===== src/rtl/fan_in_fifo_if.sv =====
// Token types and the grouped link interface for the two-to-one message merger.
// The package lives here so the interface file is self-contained in any compile order.
package fan_in_fifo_pkg;
  localparam int WIDTH_DATA = 32;

  typedef struct packed {
    logic                  v;
    logic                  a;
    logic                  r;
    logic [WIDTH_DATA-1:0] d;
  } FTk_t;

  typedef struct packed {
    logic n;
  } BTk_t;
endpackage

interface fan_in_fifo_if;
  import fan_in_fifo_pkg::*;

  FTk_t       I_FTk0;
  BTk_t       O_BTk0;
  FTk_t       I_FTk1;
  BTk_t       O_BTk1;
  FTk_t       O_FTk;
  BTk_t       I_BTk;
  logic [1:0] O_Grt;
  logic       O_Err;

  modport master (
    output I_FTk0, I_FTk1, I_BTk,
    input  O_BTk0, O_BTk1, O_FTk, O_Grt, O_Err
  );

  modport slave (
    input  I_FTk0, I_FTk1, I_BTk,
    output O_BTk0, O_BTk1, O_FTk, O_Grt, O_Err
  );
endinterface


===== src/rtl/fan_in_fifo.sv =====
// Two-to-one message merger: round-robin arbitration per message, output FIFO,
// per-port nack and sticky framing-error detection from the head length field.
module fan_in_fifo #(
  parameter int WIDTH_DATA   = 32,
  parameter int WIDTH_LENGTH = 8,
  parameter int DEPTH_FIFO   = 16
) (
  input logic          clock,
  input logic          reset,
  fan_in_fifo_if.slave bus
);
  localparam int AW = $clog2(DEPTH_FIFO);
  localparam int CW = AW + 1;
  localparam logic [CW-1:0] FULL = CW'(DEPTH_FIFO);

  typedef enum logic {IDLE, BUSY} state_t;

  state_t                  r_state;
  logic [1:0]              r_grt;
  logic                    r_ptr;
  logic                    r_inMsg;
  logic                    r_err;
  logic [WIDTH_LENGTH-1:0] r_cnt;
  logic [WIDTH_DATA+1:0]   r_mem [DEPTH_FIFO];
  logic [AW-1:0]           r_wptr;
  logic [AW-1:0]           r_rptr;
  logic [CW-1:0]           r_count;

  logic                    w_full, w_notEmpty, w_nack0, w_nack1;
  logic                    w_tokV, w_tokA, w_tokR;
  logic [WIDTH_DATA-1:0]   w_tokD;
  logic                    w_acc, w_pop, w_req0, w_req1, w_fErr;
  logic [WIDTH_LENGTH-1:0] w_cntDec, w_newCnt;
  logic [WIDTH_DATA+1:0]   w_head;

  assign w_full     = (r_count == FULL);
  assign w_notEmpty = (r_count != '0);

  // Nacks depend only on registered state so no input-to-nack path exists.
  assign w_nack0 = !(r_state == BUSY && r_grt[0] && !w_full);
  assign w_nack1 = !(r_state == BUSY && r_grt[1] && !w_full);

  assign w_tokV = r_grt[1] ? bus.I_FTk1.v : bus.I_FTk0.v;
  assign w_tokA = r_grt[1] ? bus.I_FTk1.a : bus.I_FTk0.a;
  assign w_tokR = r_grt[1] ? bus.I_FTk1.r : bus.I_FTk0.r;
  assign w_tokD = r_grt[1] ? bus.I_FTk1.d : bus.I_FTk0.d;

  assign w_acc  = (r_state == BUSY) && w_tokV && !w_full;
  assign w_pop  = w_notEmpty && !bus.I_BTk.n;
  assign w_req0 = bus.I_FTk0.v && bus.I_FTk0.a;
  assign w_req1 = bus.I_FTk1.v && bus.I_FTk1.a;

  // A head met mid-message is flagged but still reloads the length counter.
  assign w_cntDec = (r_cnt == '0) ? '0 : r_cnt - 1'b1;
  assign w_newCnt = w_tokA ? w_tokD[WIDTH_LENGTH-1:0] : w_cntDec;
  assign w_fErr   = (w_tokR && w_newCnt != '0) ||
                    (!w_tokA && r_cnt == '0) ||
                    (w_tokA && r_inMsg);

  always_ff @(posedge clock or posedge reset) begin
    if (reset) begin
      r_state <= IDLE;
      r_grt   <= 2'b00;
      r_ptr   <= 1'b0;
      r_inMsg <= 1'b0;
      r_err   <= 1'b0;
      r_cnt   <= '0;
    end else begin
      case (r_state)
        IDLE: begin
          if (w_req0 || w_req1) begin
            r_state <= BUSY;
            r_grt   <= (w_req0 && (!w_req1 || !r_ptr)) ? 2'b01 : 2'b10;
          end
        end
        BUSY: begin
          if (w_acc) begin
            r_cnt   <= w_newCnt;
            r_inMsg <= 1'b1;
            if (w_fErr) r_err <= 1'b1;
            if (w_tokR) begin
              r_state <= IDLE;
              r_grt   <= 2'b00;
              r_ptr   <= r_grt[0];
              r_inMsg <= 1'b0;
            end
          end
        end
        default: r_state <= IDLE;
      endcase
    end
  end

  always_ff @(posedge clock) begin
    if (w_acc) r_mem[r_wptr] <= {w_tokA, w_tokR, w_tokD};
  end

  always_ff @(posedge clock or posedge reset) begin
    if (reset) begin
      r_wptr  <= '0;
      r_rptr  <= '0;
      r_count <= '0;
    end else begin
      if (w_acc) r_wptr <= r_wptr + 1'b1;
      if (w_pop) r_rptr <= r_rptr + 1'b1;
      if (w_acc && !w_pop)      r_count <= r_count + 1'b1;
      else if (!w_acc && w_pop) r_count <= r_count - 1'b1;
    end
  end

  assign w_head     = r_mem[r_rptr];
  assign bus.O_FTk  = '{v: w_notEmpty,
                        a: w_notEmpty & w_head[WIDTH_DATA+1],
                        r: w_notEmpty & w_head[WIDTH_DATA],
                        d: w_notEmpty ? w_head[WIDTH_DATA-1:0] : '0};
  assign bus.O_BTk0 = '{n: w_nack0};
  assign bus.O_BTk1 = '{n: w_nack1};
  assign bus.O_Grt  = r_grt;
  assign bus.O_Err  = r_err;
endmodule


===== src/flat_wrapper.sv =====
// flat-port wrapper written by rule: the top's interface ports become plain ports
module fan_in_fifo_flat 
#(
  parameter int WIDTH_DATA   = 32,
  parameter int WIDTH_LENGTH = 8,
  parameter int DEPTH_FIFO   = 16
)
  (clock, reset, bus_I_FTk0, bus_I_FTk1, bus_I_BTk, bus_O_BTk0, bus_O_BTk1, bus_O_FTk, bus_O_Grt, bus_O_Err);
  fan_in_fifo_if bus_i ();
  input logic clock;
  input logic reset;
  input wire logic [$bits(bus_i.I_FTk0)-1:0] bus_I_FTk0;
  input wire logic [$bits(bus_i.I_FTk1)-1:0] bus_I_FTk1;
  input wire logic [$bits(bus_i.I_BTk)-1:0] bus_I_BTk;
  output wire logic [$bits(bus_i.O_BTk0)-1:0] bus_O_BTk0;
  output wire logic [$bits(bus_i.O_BTk1)-1:0] bus_O_BTk1;
  output wire logic [$bits(bus_i.O_FTk)-1:0] bus_O_FTk;
  output wire logic [$bits(bus_i.O_Grt)-1:0] bus_O_Grt;
  output wire logic [$bits(bus_i.O_Err)-1:0] bus_O_Err;
  assign bus_i.I_FTk0 = bus_I_FTk0;
  assign bus_i.I_FTk1 = bus_I_FTk1;
  assign bus_i.I_BTk = bus_I_BTk;
  assign bus_O_BTk0 = bus_i.O_BTk0;
  assign bus_O_BTk1 = bus_i.O_BTk1;
  assign bus_O_FTk = bus_i.O_FTk;
  assign bus_O_Grt = bus_i.O_Grt;
  assign bus_O_Err = bus_i.O_Err;
  fan_in_fifo #(.WIDTH_DATA(WIDTH_DATA), .WIDTH_LENGTH(WIDTH_LENGTH), .DEPTH_FIFO(DEPTH_FIFO)) u_core (.clock(clock), .reset(reset), .bus(bus_i));
endmodule

===== config.mk =====
export PLATFORM = ihp-sg13g2
export DESIGN_NAME = fan_in_fifo_flat
export DESIGN_NICKNAME = d
export VERILOG_FILES = /design/src/rtl/fan_in_fifo_if.sv /design/src/rtl/fan_in_fifo.sv /design/src/flat_wrapper.sv
export SDC_FILE = /design/constraint.sdc
export NUM_CORES = 1
export LEC_CHECK = 0
export ABC_CLOCK_PERIOD_IN_PS = 1400
export BUFFER_PORTS_ARGS = -buffer_cell sg13g2_buf_1
export CORE_ASPECT_RATIO = 0.6
export CORE_MARGIN = 20
export CORE_UTILIZATION = 55
export DETAILED_ROUTE_END_ITERATION = 8
export GPL_TIMING_DRIVEN = 0
export HOLD_SLACK_MARGIN = 0.05
export PLACE_DENSITY = 0.78
export SYNTH_ARGS = -nofsm -noshare
export SYNTH_HDL_FRONTEND = slang
export SYNTH_SLANG_ARGS = --single-unit

===== constraint.sdc =====
create_clock -name clock -period 1.4 [get_ports clock]
set_input_delay 0.35 -clock clock [delete_from_list [all_inputs] [get_ports clock]]
set_output_delay 0.35 -clock clock [all_outputs]
set_load 0.005 [all_outputs]

# ---- Word level (Yosys, flattened, before mapping)
# Memory sizes are Yosys's and may differ from the RTL's.
# Index checks and enable logic that the tools add are counted.
dict set report totals {
  reg_bits 27
  ram_bits 544
  memories 1
}
dict set report op_classes {
  n_addsub 5
  n_eq_ne 4
  muxes 20
  bitwise_logic 3
  n_reduce_logical 36
}
# memory depth word_bits rd rd_ports_with_merged_regs wr line_no
set memory_table {}
lappend memory_table {u_core.r_mem 16 34 1 0 1 fan_in_fifo.sv:24} ;# logic [WIDTH_DATA+1:0] r_mem [DEPTH_FIFO];
# operator n
set ops {}
lappend ops {{2-to-1 mux 32 bit} 2}
lappend ops {{2-to-1 mux 8 bit} 2}
lappend ops {{logical AND 1 bit} 15}
lappend ops {{2-to-1 mux 5 bit} 2}
lappend ops {{logical NOT 1 bit} 9}
lappend ops {{AND reduction 3 bit} 3}
lappend ops {{adder 4 x 1 -> 4 bit (second input constant)} 2}
lappend ops {{logical NOT 8 bit} 1}
lappend ops {{2-to-1 mux 1 bit} 8}
lappend ops {{2-to-1 mux 2 bit} 4}
lappend ops {{nonzero test 8 bit} 1}
lappend ops {{subtractor 8 x 1 -> 8 bit (second input constant)} 1}
lappend ops {{adder 5 x 1 -> 5 bit (second input constant)} 1}
lappend ops {{equality test 5 bit (second input constant)} 1}
lappend ops {{nonzero test 5 bit} 1}
lappend ops {{subtractor 5 x 1 -> 5 bit (second input constant)} 1}
lappend ops {{logical OR 1 bit} 4}
lappend ops {{inequality test 2 bit (second input constant)} 2}
lappend ops {{case mux 2 bit (2 select lines)} 1}
lappend ops {{AND 1 bit} 2}
lappend ops {{inequality test 2 x 1 -> 1 bit (second input constant)} 1}
lappend ops {{case mux 1 bit (2 select lines)} 1}
lappend ops {{AND reduction 2 bit} 1}
lappend ops {{nonzero test 2 bit} 1}
lappend ops {{inverter 1 bit} 1}

# ---- Longest topological paths before layout
# Gate-level depths: netlist (run 1).
dict set report logic_depth {
  word_depth 8
  depth_mapped 11
}

# ---- Worst setup path after synthesis (run 1)
# OpenSTA, ideal clock, no wires.
dict set report synth_path {
  kind {reg2out}
  start {register u_core.r_rptr[0]}
  end {output bus_O_FTk[10]}
  arrival_time_ps 1153
  required_ps 1050
  path_slack_ps -103
  stages_incl_launch_ff 6
  n_path_buf 2
  cell_sequence {dfrbpq_1 buf_2 buf_1 mux4_1 mux4_1 nor2b_1}
}
dict set report synth_via {
  elab_chain_len 2
}
# element line_no
set synth_rtl {}
lappend synth_rtl {{from (decl)} fan_in_fifo.sv:26} ;# logic [AW-1:0] r_rptr;
lappend synth_rtl {{from (signal assigned)} fan_in_fifo.sv:105} ;# if (w_pop) r_rptr <= r_rptr + 1'b1;
lappend synth_rtl {{memory (16 x 34 bit)} --}
lappend synth_rtl {{2-to-1 mux 32 bit} fan_in_fifo.sv:115} ;# d: w_notEmpty ? w_head[WIDTH_DATA-1:0] : '0};
lappend synth_rtl {{to (decl)} flat_wrapper.sv:17} ;# output wire logic [$bits(bus_i.O_FTk)-1:0] bus_O_FTk;
# Every way passes these cells.

# ---- Worst setup path after layout (run 1)
dict set report layout_path {
  start {register u_core.r_rptr[0]}
  end {output bus_O_FTk[32]}
}
dict set report layout_via {
  elab_chain_len 2
}
# element line_no
set layout_rtl {}
lappend layout_rtl {{memory (16 x 34 bit)} --}
lappend layout_rtl {{AND 1 bit} fan_in_fifo.sv:114} ;# r: w_notEmpty & w_head[WIDTH_DATA],
# Every way passes these cells.

==> flow_metrics.py, run 1 <==
metrics = {
    "outcome": {
        "outcome": "finished with violations",
        "violations": "fanout limit, setup timing",
    },
    "routing": {
        "post-route-drc-count": 0,
        "via_count": 29408,
        "wl_mm": 224.3,
        "dr.pass1.iters": 6,
        "vias_per_cell": 8.064,
        "wl_per_cell_um": 61.50,
        "drt_iter0_drc": 4467,
        "antenna_left": 0,
    },
    "timing": {
        "fin_crit_sh_pct": 152.3,
        "setup_viol": 600,
        "relSlewSlack_pct": 81.98,
        "rsz0062_at_grt": "true",
        "hold_viol": 0,
        "finClkSkew_ns": 0.01789,
        "worst_slew_pin_slew_ns": 0.4518,
        "worst_slack_ns": -0.7324,
        "fanout_violations": 1,
        "fmax_mhz": 469.0,
        "drv_slew": 0,
        "fin_crit_ns": 2.132,
    },
    "power_and_ir_drop": {
        "pwr-share-clk_pct": 18.2,
        "p_sw_share_pct": 31.84,
        "powerDensity_nw_per_um2": 1149,
        "ir_drop_mv": 22.69,
        "comb_power_share_pct": 39.5,
        "total_power_w": 0.08970,
        "total_leakage_power_nw": 1822,
        "internal_power_w": 0.06114,
        "pwr-share-seq_pct": 42.3,
        "p_sw_w": 0.02856,
    },
    "clock_network": {
        "root_buffer": "buf_16",
        "cts_tree": "done",
        "numCtsBuffers": 89,
        "clockBufferDepth": 3,
        "clock-sinks": 571,
        "hold_buffers": 0,
        "htreeDepth": 4,
        "clk_latency_ns": 0.35,
        "path_clk_slew_ns": 0.03,
    },
    "finish": {
        "nets": 3713,
        "syn_to_final_growth_pct": 56.26,
        "regArea_um2": 27990,
        "nFillCells": 1840,
        "drive_gt1_share_pct": 28.63,
        "fin_util_pct": 87.04,
        "antenna_cells": 0,
        "multi_input_area_um2": 18830,
    },
    "worst_setup_path": {
        "start_kind": "flip-flop",
        "end_kind": "output pin",
        "critical_path.max_fanout": 8,
        "critPathRequiredTime_ns": 1.05,
        "crit_type": "reg2out",
        "arrival_ns": 1.78,
    },
    "logic_synthesis": {
        "synth_seq_cells": 571,
        "syn_area_um2": 49940,
        "synth_top_area_share_pct": 56.01,
        "syn_inst": 2369,
        "yosys.area.top_type": "dfrbpq_1",
        "netlist_top_cells_area": "dfrbpq_1, mux4_1, o21ai_1",
        "yosysSeqAreaShare_pct": 56.01,
        "ys_types": 35,
        "syn_avg_cell_area_um2": 21.08,
        "ys_warn_count": 1,
    },
    "global_routing": {
        "grtUsageTotal_pct": 20.12,
        "grt_pass1_wl_mm": 253.6,
        "grt_max_degree": 17,
        "antenna_found_initial": 0,
        "first_global_vias": 25716,
        "grt-ovfl-total": 0,
    },
    "hold_path": {
        "hold_class": "in2reg",
    },
    "placed_design": {
        "gp_congestion": 0.4685,
        "port_buffers": 111,
        "dp_slack_ns": -1.117,
        "place_hpwl_mm": 104.2,
    },
    "die": {
        "core_area_um2": 89650,
        "tapCellCount": 0,
        "num_io_pins": 113,
        "dieHeight_um": 273.4,
        "dieArea_um2": 117300,
        "die_w_um": 429.0,
        "start_util_pct": 55.71,
        "num_rows": 61,
    },
    "run": {
        "drv_cap": 0,
    },
}
[flip-flops by register name, summed over array words and instances (netlist names)]
name / cells
u_core.r_ptr: 1
u_core.bus.O_Err: 1
u_core.r_wptr: 4
u_core.r_rptr: 4
u_core.r_state: 1
u_core.r_mem: 544
u_core.r_count: 5
u_core.r_cnt: 8
u_core.r_inMsg: 1
u_core.bus.O_Grt: 2
[critical path, cell delays in order, from the launching register on]
cell,delay [ns]
dfrbpq_2,0.22
buf_8,0.11
buf_16,0.10
buf_1,0.10
buf_8,0.10
buf_4,0.10
mux4_1,0.26
mux4_1,0.24
nor2b_2,0.11
buf_2,0.09
[cells in the final DEF (no fill, tap or decap), drive strengths merged]
cell type,count
dfrbpq,571
tiehi,544
mux2,7
or3,1
nand2b,3
a21o,2
xnor2,12
a22oi,5
o21ai,557
nor2b,75
inv,6
nand3b,1
a21oi,51
nor4,3
buf,1013
nand2,570
or2,2
nand3,13
nor2,14
and2,7
nor3,8
xor2,3
nand4,4
mux4,170
or4,3
a221oi,2
[Yosys cell counts]
master	n
nor2_2	1
tiehi	1
a22oi_1	5
nand2b_1	2
a21oi_1	51
nand3b_1	1
o21ai_1	557
buf_4	70
a221oi_1	2
nand2b_2	1
nor2_1	13
a21o_1	2
nor3_1	6
or2_1	2
nand2_1	562
nor2b_1	75
buf_1	90
mux2_1	7
nand2_2	8
buf_16	25
or3_1	1
mux4_1	170
nand3_1	13
nor3_2	2
nor4_2	1
xor2_1	3
nor4_1	2
or4_1	3
buf_8	28
xnor2_1	12
inv_1	6
nand4_1	4
and2_1	7
dfrbpq_1	571
buf_2	65
[final timing paths]
| check | start | endpoint | slack [ns] | cells past startpoint |
|---|---|---|---|---|
| hold reg to reg | u_core.r_mem[15][6] | u_core.r_mem[15][6] | 0.28 | 2 |
| min in group asynchronous | reset | u_core.r_count[2] | 0.59 | 3 |
| setup reg to reg | u_core.r_wptr[2] | u_core.r_mem[4][3] | -0.65 | 13 |
| max in group asynchronous | reset | u_core.r_cnt[0] | 0.20 | 5 |
| hold / removal | bus_I_FTk0[34] | u_core.bus.O_Grt[0] | 0.28 | 3 |
| setup / recovery | u_core.r_rptr[0] | bus_O_FTk[32] | -0.73 | 9 |
[timing repair]
action | CTS | global route
setup buffers | 237 | 156
pin swaps | 109 | 91
setup endpoints to repair | 607 | 606
cloned | 0 | 0
gates resized for setup | 1336 | 417
hold endpoints to repair | 0 | 0
[kinds of logic (layout without fill, tap and decap cells)]
kind of cell | Yosys count | after routing | synth area share (%)
AOI/OAI and AO/OA | 617 | 617 | 11.26
muxes | 177 | 177 | 13.22
DFF | 571 | 571 | 56.01
buffers and inverters | 284 | 1019 | 8.182
other | 1 | 544 | 0.01453
xor gates and xnor gates | 15 | 15 | 0.4360
and+or+nand+nor | 704 | 704 | 10.87
[metrics by stage]
stage          TNS, ns  hold slack [ns]  std cells  area [µm²]
6_report       -262.68           0.2765       3647       78030
5_1_grt        -305.06           0.2262       3647       78030
4_1_cts        -174.05           0.1994       3551       74600
3_5_place_dp   -496.97           0.2754       3226       56210
3_3_place_gp   -117.43           0.2707       3023       54740
2_1_floorplan  -0.4593           0.2618       2912       53930
[power groups by stage]
stage	sequential [W]	clock (W)	combinational, W
floorplan	0.0348	0	0.0153
global placement	0.0353	0	0.0202
detailed placement	0.0358	0	0.0220
CTS	0.0359	0.0152	0.0289
global route	0.0380	0.0165	0.0359
finish	0.0379	0.0164	0.0354
[layout make-up]
cell class	count	area share (%)
Sequential cell	571	35.86
Multi-Input combinational cell	1513	24.13
Timing Repair Buffer	669	21.34
Buffer	246	7.868
Clock buffer	98	5.697
Tie cell	544	5.060
Inverter	6	0.04185
[metal layers]
metal	vias up	track usage [%]	wire length (µm)	share of wire (%)
Metal5	-	0.7872	6704	3.0
Metal4	503	4.848	41830	19
Metal3	3897	30.72	89130	40
Metal2	14124	46.26	86650	39
Metal1	10884	-	-	-
Note: power is estimated with default switching activity, not from simulation.
==> inputs of run 2 (changes only) <==
Settings changed: CELL_PAD_IN_SITES_DETAIL_PLACEMENT set to 1, CELL_PAD_IN_SITES_GLOBAL_PLACEMENT set to 1, CORE_UTILIZATION 55 to 47, PLACE_DENSITY 0.78 to unset, PLACE_DENSITY_LB_ADDON set to 0.1.
==> run 2 against run 1 <==
Compared with the run above:
- the flow still finishes with violations (fanout limit, setup timing)
- register-to-register slack hardly changed
- combinational power up 2%
- core utilization shrank 11 points
==> flow_metrics.py, run 2 (synthesis gave the netlist of run 1 again) <==
metrics = {
    "outcome": {
        "outcome": "finished with violations",
        "violations": "fanout limit, setup timing",
    },
    "worst_setup_path": {
        "r2r_start": "u_core.bus.O_Grt[1]",
        "reg2reg_setup_slack_ns": -0.65,
        "r2r_cells": 14,
        "start_kind": "flip-flop",
        "end_kind": "output pin",
        "crit_type": "reg2out",
        "arrival_ns": 1.71,
        "critPathRequiredTime_ns": 1.05,
        "critical_path.max_fanout": 8,
        "r2r-end": "u_core.r_mem[10][13]",
    },
    "finish": {
        "regArea_um2": 27990,
        "top_regs": "u_core.r_mem (544), u_core.r_cnt (8), u_core.r_count (5)",
        "nets": 3715,
        "antenna_cells": 0,
        "largest_register_ffs": 544,
        "final_common_cell": "dfrbpq_1",
        "drive_gt1_share_pct": 30.86,
        "multi_input_area_um2": 19050,
        "nFillCells": 5105,
        "mostFrequentLayoutCells": "dfrbpq_1, o21ai_1, tiehi, buf_16, nand2_2",
        "fin_area_um2": 79500,
        "regMostFlops": "u_core.r_mem",
        "syn_to_final_growth_pct": 59.19,
    },
    "hold_path": {
        "hold_class": "in2reg",
        "worstHoldStart": "bus_I_FTk0[34]",
        "min_to": "u_core.bus.O_Grt[0]",
        "worstHoldPathCells": 3,
    },
    "routing": {
        "drt_iter0_drc": 3131,
        "post-route-drc-count": 0,
        "via_count": 27679,
        "wl_per_cell_um": 61.12,
        "vias_per_cell": 7.585,
        "antenna_left": 0,
        "dr.pass1.iters": 5,
        "wl_mm": 223.0,
    },
    "placed_design": {
        "port_buffers": 111,
        "place_hpwl_mm": 114.4,
        "gp_congestion": 0.4867,
        "place_area_um2": 56220,
    },
    "clock_network": {
        "htreeDepth": 4,
        "clk_latency_ns": 0.35,
        "clock-sinks": 571,
        "clockBufferDepth": 3,
        "numCtsBuffers": 89,
        "path_clk_slew_ns": 0.03,
        "cts_tree": "done",
        "hold_buffers": 0,
        "root_buffer": "buf_16",
    },
    "timing": {
        "fin_crit_ns": 2.060,
        "setup_viol": 591,
        "fanout_violations": 1,
        "fmax_mhz": 485.5,
        "relSlewSlack_pct": 84.54,
        "hold_viol": 0,
        "drv_slew": 0,
        "finClkSkew_ns": 0.01335,
        "fin_crit_sh_pct": 147.1,
        "worst_slew_pin_slew_ns": 0.3878,
        "rsz0062_at_grt": "true",
        "worst_slack_ns": -0.6599,
        "setup_tns_ns": -242.62,
    },
    "die": {
        "dieArea_um2": 134800,
        "dieHeight_um": 292.5,
        "num_io_pins": 113,
        "start_util_pct": 47.61,
        "core_area_um2": 104900,
        "num_rows": 66,
        "tapCellCount": 0,
        "die_w_um": 460.8,
    },
    "global_routing": {
        "grt_max_degree": 17,
        "first_global_vias": 25823,
        "grt_pass1_wl_mm": 263.7,
        "antenna_found_initial": 0,
        "grt-ovfl-total": 0,
        "grtUsageTotal_pct": 18.10,
    },
    "power_and_ir_drop": {
        "powerDensity_nw_per_um2": 1131,
        "ir_drop_mv": 16.51,
        "total_leakage_power_nw": 2097,
    },
    "run": {
        "drv_cap": 0,
    },
}
-- run 2: critical path, cell delays in order, from the launching register on --
cell and delay [ns]:
dfrbpq_1 0.23, buf_2 0.16, buf_8 0.15, buf_4 0.16
buf_8 0.14, mux4_1 0.30, nor2b_2 0.13, buf_2 0.09
-- run 2: layer usage --
layer   track usage (%)  share of wire [%]  wire length, µm  up-vias
Metal4            1.799                9.9            22190      145
Metal3            29.64                 43            96890     2272
Metal5           0.3230                1.1             2476        -
Metal1                -                  -                -    10891
Metal2            42.05                 46           101500    14371
-- run 2: power breakdown --
group	switching [W]	internal, W	total [W]
clock	0.00613	0.0102	0.0163
sequential	0.00452	0.0331	0.0376
combinational	0.0174	0.0186	0.0360
-- run 2: layout make-up --
cell class | instances | share of cell area [%]
Sequential cell | 571 | 35.20
Tie cell | 544 | 4.966
Inverter | 6 | 0.04793
Buffer | 233 | 7.381
Multi-Input combinational cell | 1513 | 23.97
Clock buffer | 98 | 5.592
Timing Repair Buffer | 684 | 22.84
-- run 2: worst max-delay path by stage --
| stage | startpoint | endpoint | slack (ns) | cells past startpoint |
|---|---|---|---|---|
| after floorplan | u_core.r_rptr[2] | bus_O_FTk[10] | -0.02 | 4 |
| after global placement | u_core.r_rptr[1] | bus_O_FTk[5] | -0.65 | 7 |
| after detailed placement | u_core.bus.O_Grt[1] | u_core.r_mem[4][30] | -1.27 | 13 |
| after CTS | u_core.r_rptr[0] | bus_O_FTk[2] | -0.59 | 8 |
| after global routing | u_core.r_rptr[0] | bus_O_FTk[25] | -0.74 | 8 |
| final | u_core.r_rptr[2] | bus_O_FTk[20] | -0.66 | 7 |
-- run 2: through the flow --
step / power (W) / worst slack [ns] / hold slack (ns) / utilization, % / instances
3_5_place_dp: 0.05831 / -1.272 / 0.2755 / 53.59 / 3227
5_1_grt: 0.09115 / -0.7428 / 0.2490 / 75.78 / 3649
6_report: 0.08992 / -0.6599 / 0.2652 / 75.78 / 3649
3_3_place_gp: 0.05617 / -0.6507 / 0.2703 / 52.18 / 3023
4_1_cts: 0.08136 / -0.5911 / 0.2056 / 72.75 / 3563
2_1_floorplan: 0.05013 / -0.02296 / 0.2618 / - / 2912
-- run 2: repair_timing --
item,in CTS,in global routing
setup buffers,254,176
setup endpoints to repair,606,602
pin swaps,139,94
gates resized for setup,1457,474
==> inputs of run 3 (changes only) <==
--- a/constraint.sdc
+++ b/constraint.sdc
@@ -3,2 +3,2 @@
 set_output_delay 0.35 -clock clock [all_outputs]
-set_load 0.005 [all_outputs]
+set_load 0.02 [all_outputs]
==> run 3 against run 2 <==
Compared with the run above:
- the run still ends with fanout limit, setup timing unresolved
- sequential share of layout area is 3.3 points higher
- global-route usage is 3.6 points lower
- first-iteration DRC count decreased by 31%
- critical path type unchanged
==> flow_metrics.py, run 3 (synthesis gave the netlist of run 1 again) <==
metrics = {
    "global_routing": {
        "antenna_found_initial": 0,
        "grt_pass1_wl_mm": 214.4,
        "grt-ovfl-total": 0,
        "first_global_vias": 22876,
        "grtUsageTotal_pct": 14.52,
        "grt_max_degree": 17,
    },
    "timing": {
        "setup_viol": 586,
        "worst_slew_pin_slew_ns": 0.3612,
        "fmax_mhz": 484.5,
        "fin_crit_sh_pct": 147.4,
        "drv_slew": 0,
        "fin_crit_ns": 2.064,
        "finClkSkew_ns": 0.01820,
        "hold_viol": 0,
        "setup_tns_ns": -161.32,
        "rsz0062_at_grt": "true",
        "fanout_violations": 1,
        "worst_slack_ns": -0.6639,
        "relSlewSlack_pct": 85.59,
    },
    "finish": {
        "final_common_cell": "dfrbpq_1",
        "top_regs": "u_core.r_mem (544), u_core.r_cnt (8), u_core.r_count (5)",
        "nets": 3588,
        "regMostFlops": "u_core.r_mem",
        "fin_area_um2": 72780,
        "syn_to_final_growth_pct": 45.73,
        "mostFrequentLayoutCells": "dfrbpq_1, o21ai_1, tiehi, nand2_1, buf_16",
        "antenna_cells": 0,
        "drive_gt1_share_pct": 22.69,
        "largest_register_ffs": 544,
    },
    "run": {
        "drv_cap": 0,
    },
    "routing": {
        "via_count": 24341,
        "drt_iter0_drc": 2172,
        "wl_metal3_mm": 80.48,
        "wl_metal2_mm": 85.63,
        "vias_per_cell": 6.911,
        "dr.pass1.iters": 5,
        "wl_per_cell_um": 51.35,
        "wl_metal4_mm": 13.55,
        "post-route-drc-count": 0,
        "wl_mm": 180.9,
        "antenna_left": 0,
        "routed.top_layer": "Metal5",
    },
    "power_and_ir_drop": {
        "powerDensity_nw_per_um2": 1170,
        "total_leakage_power_nw": 2395,
        "ir_drop_mv": 37.55,
    },
    "clock_network": {
        "hold_buffers": 0,
        "clk_latency_ns": 0.35,
        "htreeDepth": 4,
        "clockBufferDepth": 3,
        "path_clk_slew_ns": 0.03,
        "root_buffer": "buf_16",
        "numCtsBuffers": 89,
        "cts_tree": "done",
        "clock-sinks": 571,
    },
    "die": {
        "core_area_um2": 104900,
        "dieHeight_um": 292.5,
        "tapCellCount": 0,
        "num_rows": 66,
        "num_io_pins": 113,
        "dieArea_um2": 134800,
        "start_util_pct": 47.61,
        "die_w_um": 460.8,
    },
    "placed_design": {
        "dp_slack_ns": -1.312,
        "gp_congestion": 0.4876,
        "place_area_um2": 56230,
        "port_buffers": 111,
        "place_hpwl_mm": 114.5,
    },
    "outcome": {
        "outcome": "finished with violations",
        "violations": "fanout limit, setup timing",
    },
    "worst_setup_path": {
        "end_kind": "output pin",
        "start_kind": "flip-flop",
        "critical_path.max_fanout": 8,
        "critPathRequiredTime_ns": 1.05,
        "crit_type": "reg2out",
        "arrival_ns": 1.71,
    },
    "hold_path": {
        "hold_class": "in2reg",
    },
}
run 3: cell types whose count changed in the layout (fill, tap and decap cells not counted), sizes merged:
| cell | delta |
|---|---|
| buf | -127 |
run 3: where the power goes:
| part | switching (W) | internal, W |
|---|---|---|
| Sequential | 0.00353 | 0.0331 |
| Combinational | 0.0155 | 0.0173 |
| Clock | 0.00561 | 0.0102 |
run 3: cell type report:
class | count | area (µm²)
inverters | 6 | 45.36
fillers | 5548 | 32130
clock buffers | 98 | 4445
tie cells | 544 | 3948
flip-flops and latches | 571 | 27990
repair buffers | 528 | 11670
plain buffers | 262 | 6343
multi-input cells | 1513 | 18330
run 3: what timing repair did:
action                                 4_1_cts  5_1_grt
endpoints found under the hold margin        0        0
setup buffers                               60      162
pin swaps                                   19       80
gates resized for setup                    713      566
setup endpoints to repair                  606      598
run 3: path summary, 6_finish.rpt:
path / startpoint / end / slack (ns) / cells after the start
max: u_core.r_rptr[0] / bus_O_FTk[8] / -0.66 / 9
min: bus_I_FTk0[34] / u_core.bus.O_Grt[0] / 0.27 / 3
max reg2reg: u_core.bus.O_Grt[1] / u_core.r_mem[11][13] / -0.44 / 13
min reg2reg: u_core.r_mem[10][30] / u_core.r_mem[10][30] / 0.28 / 2
max in group asynchronous: reset / u_core.bus.O_Grt[0] / 0.21 / 5
min in group asynchronous: reset / u_core.r_count[0] / 0.59 / 3
run 3: critical path: stages (launching register included):
cell and delay [ns]:
dfrbpq_2 0.20, buf_16 0.09, buf_16 0.10, buf_16 0.08
buf_16 0.07, buf_1 0.11, mux4_1 0.34, mux4_1 0.21
nor2b_2 0.09, buf_8 0.08
run 3: through the flow:
stage / util (%) / instances / hold WS, ns / power (W)
finish: 69.38 / 3522 / 0.2678 / 0.08515
global route: 69.38 / 3522 / 0.2521 / 0.08726
CTS: 63.09 / 3377 / 0.2117 / 0.07891
detailed placement: 53.60 / 3227 / 0.2756 / 0.05893
global placement: 52.19 / 3023 / 0.2707 / 0.05675
floorplan: - / 2912 / 0.2618 / 0.05074
run 3: per-layer routing:
layer   up-vias  global-route usage [%]
Metal5        -                 0.07951
Metal2    12256                   32.94
Metal1    10627                       -
Metal3     1393                   25.26
Metal4       65                  0.5915
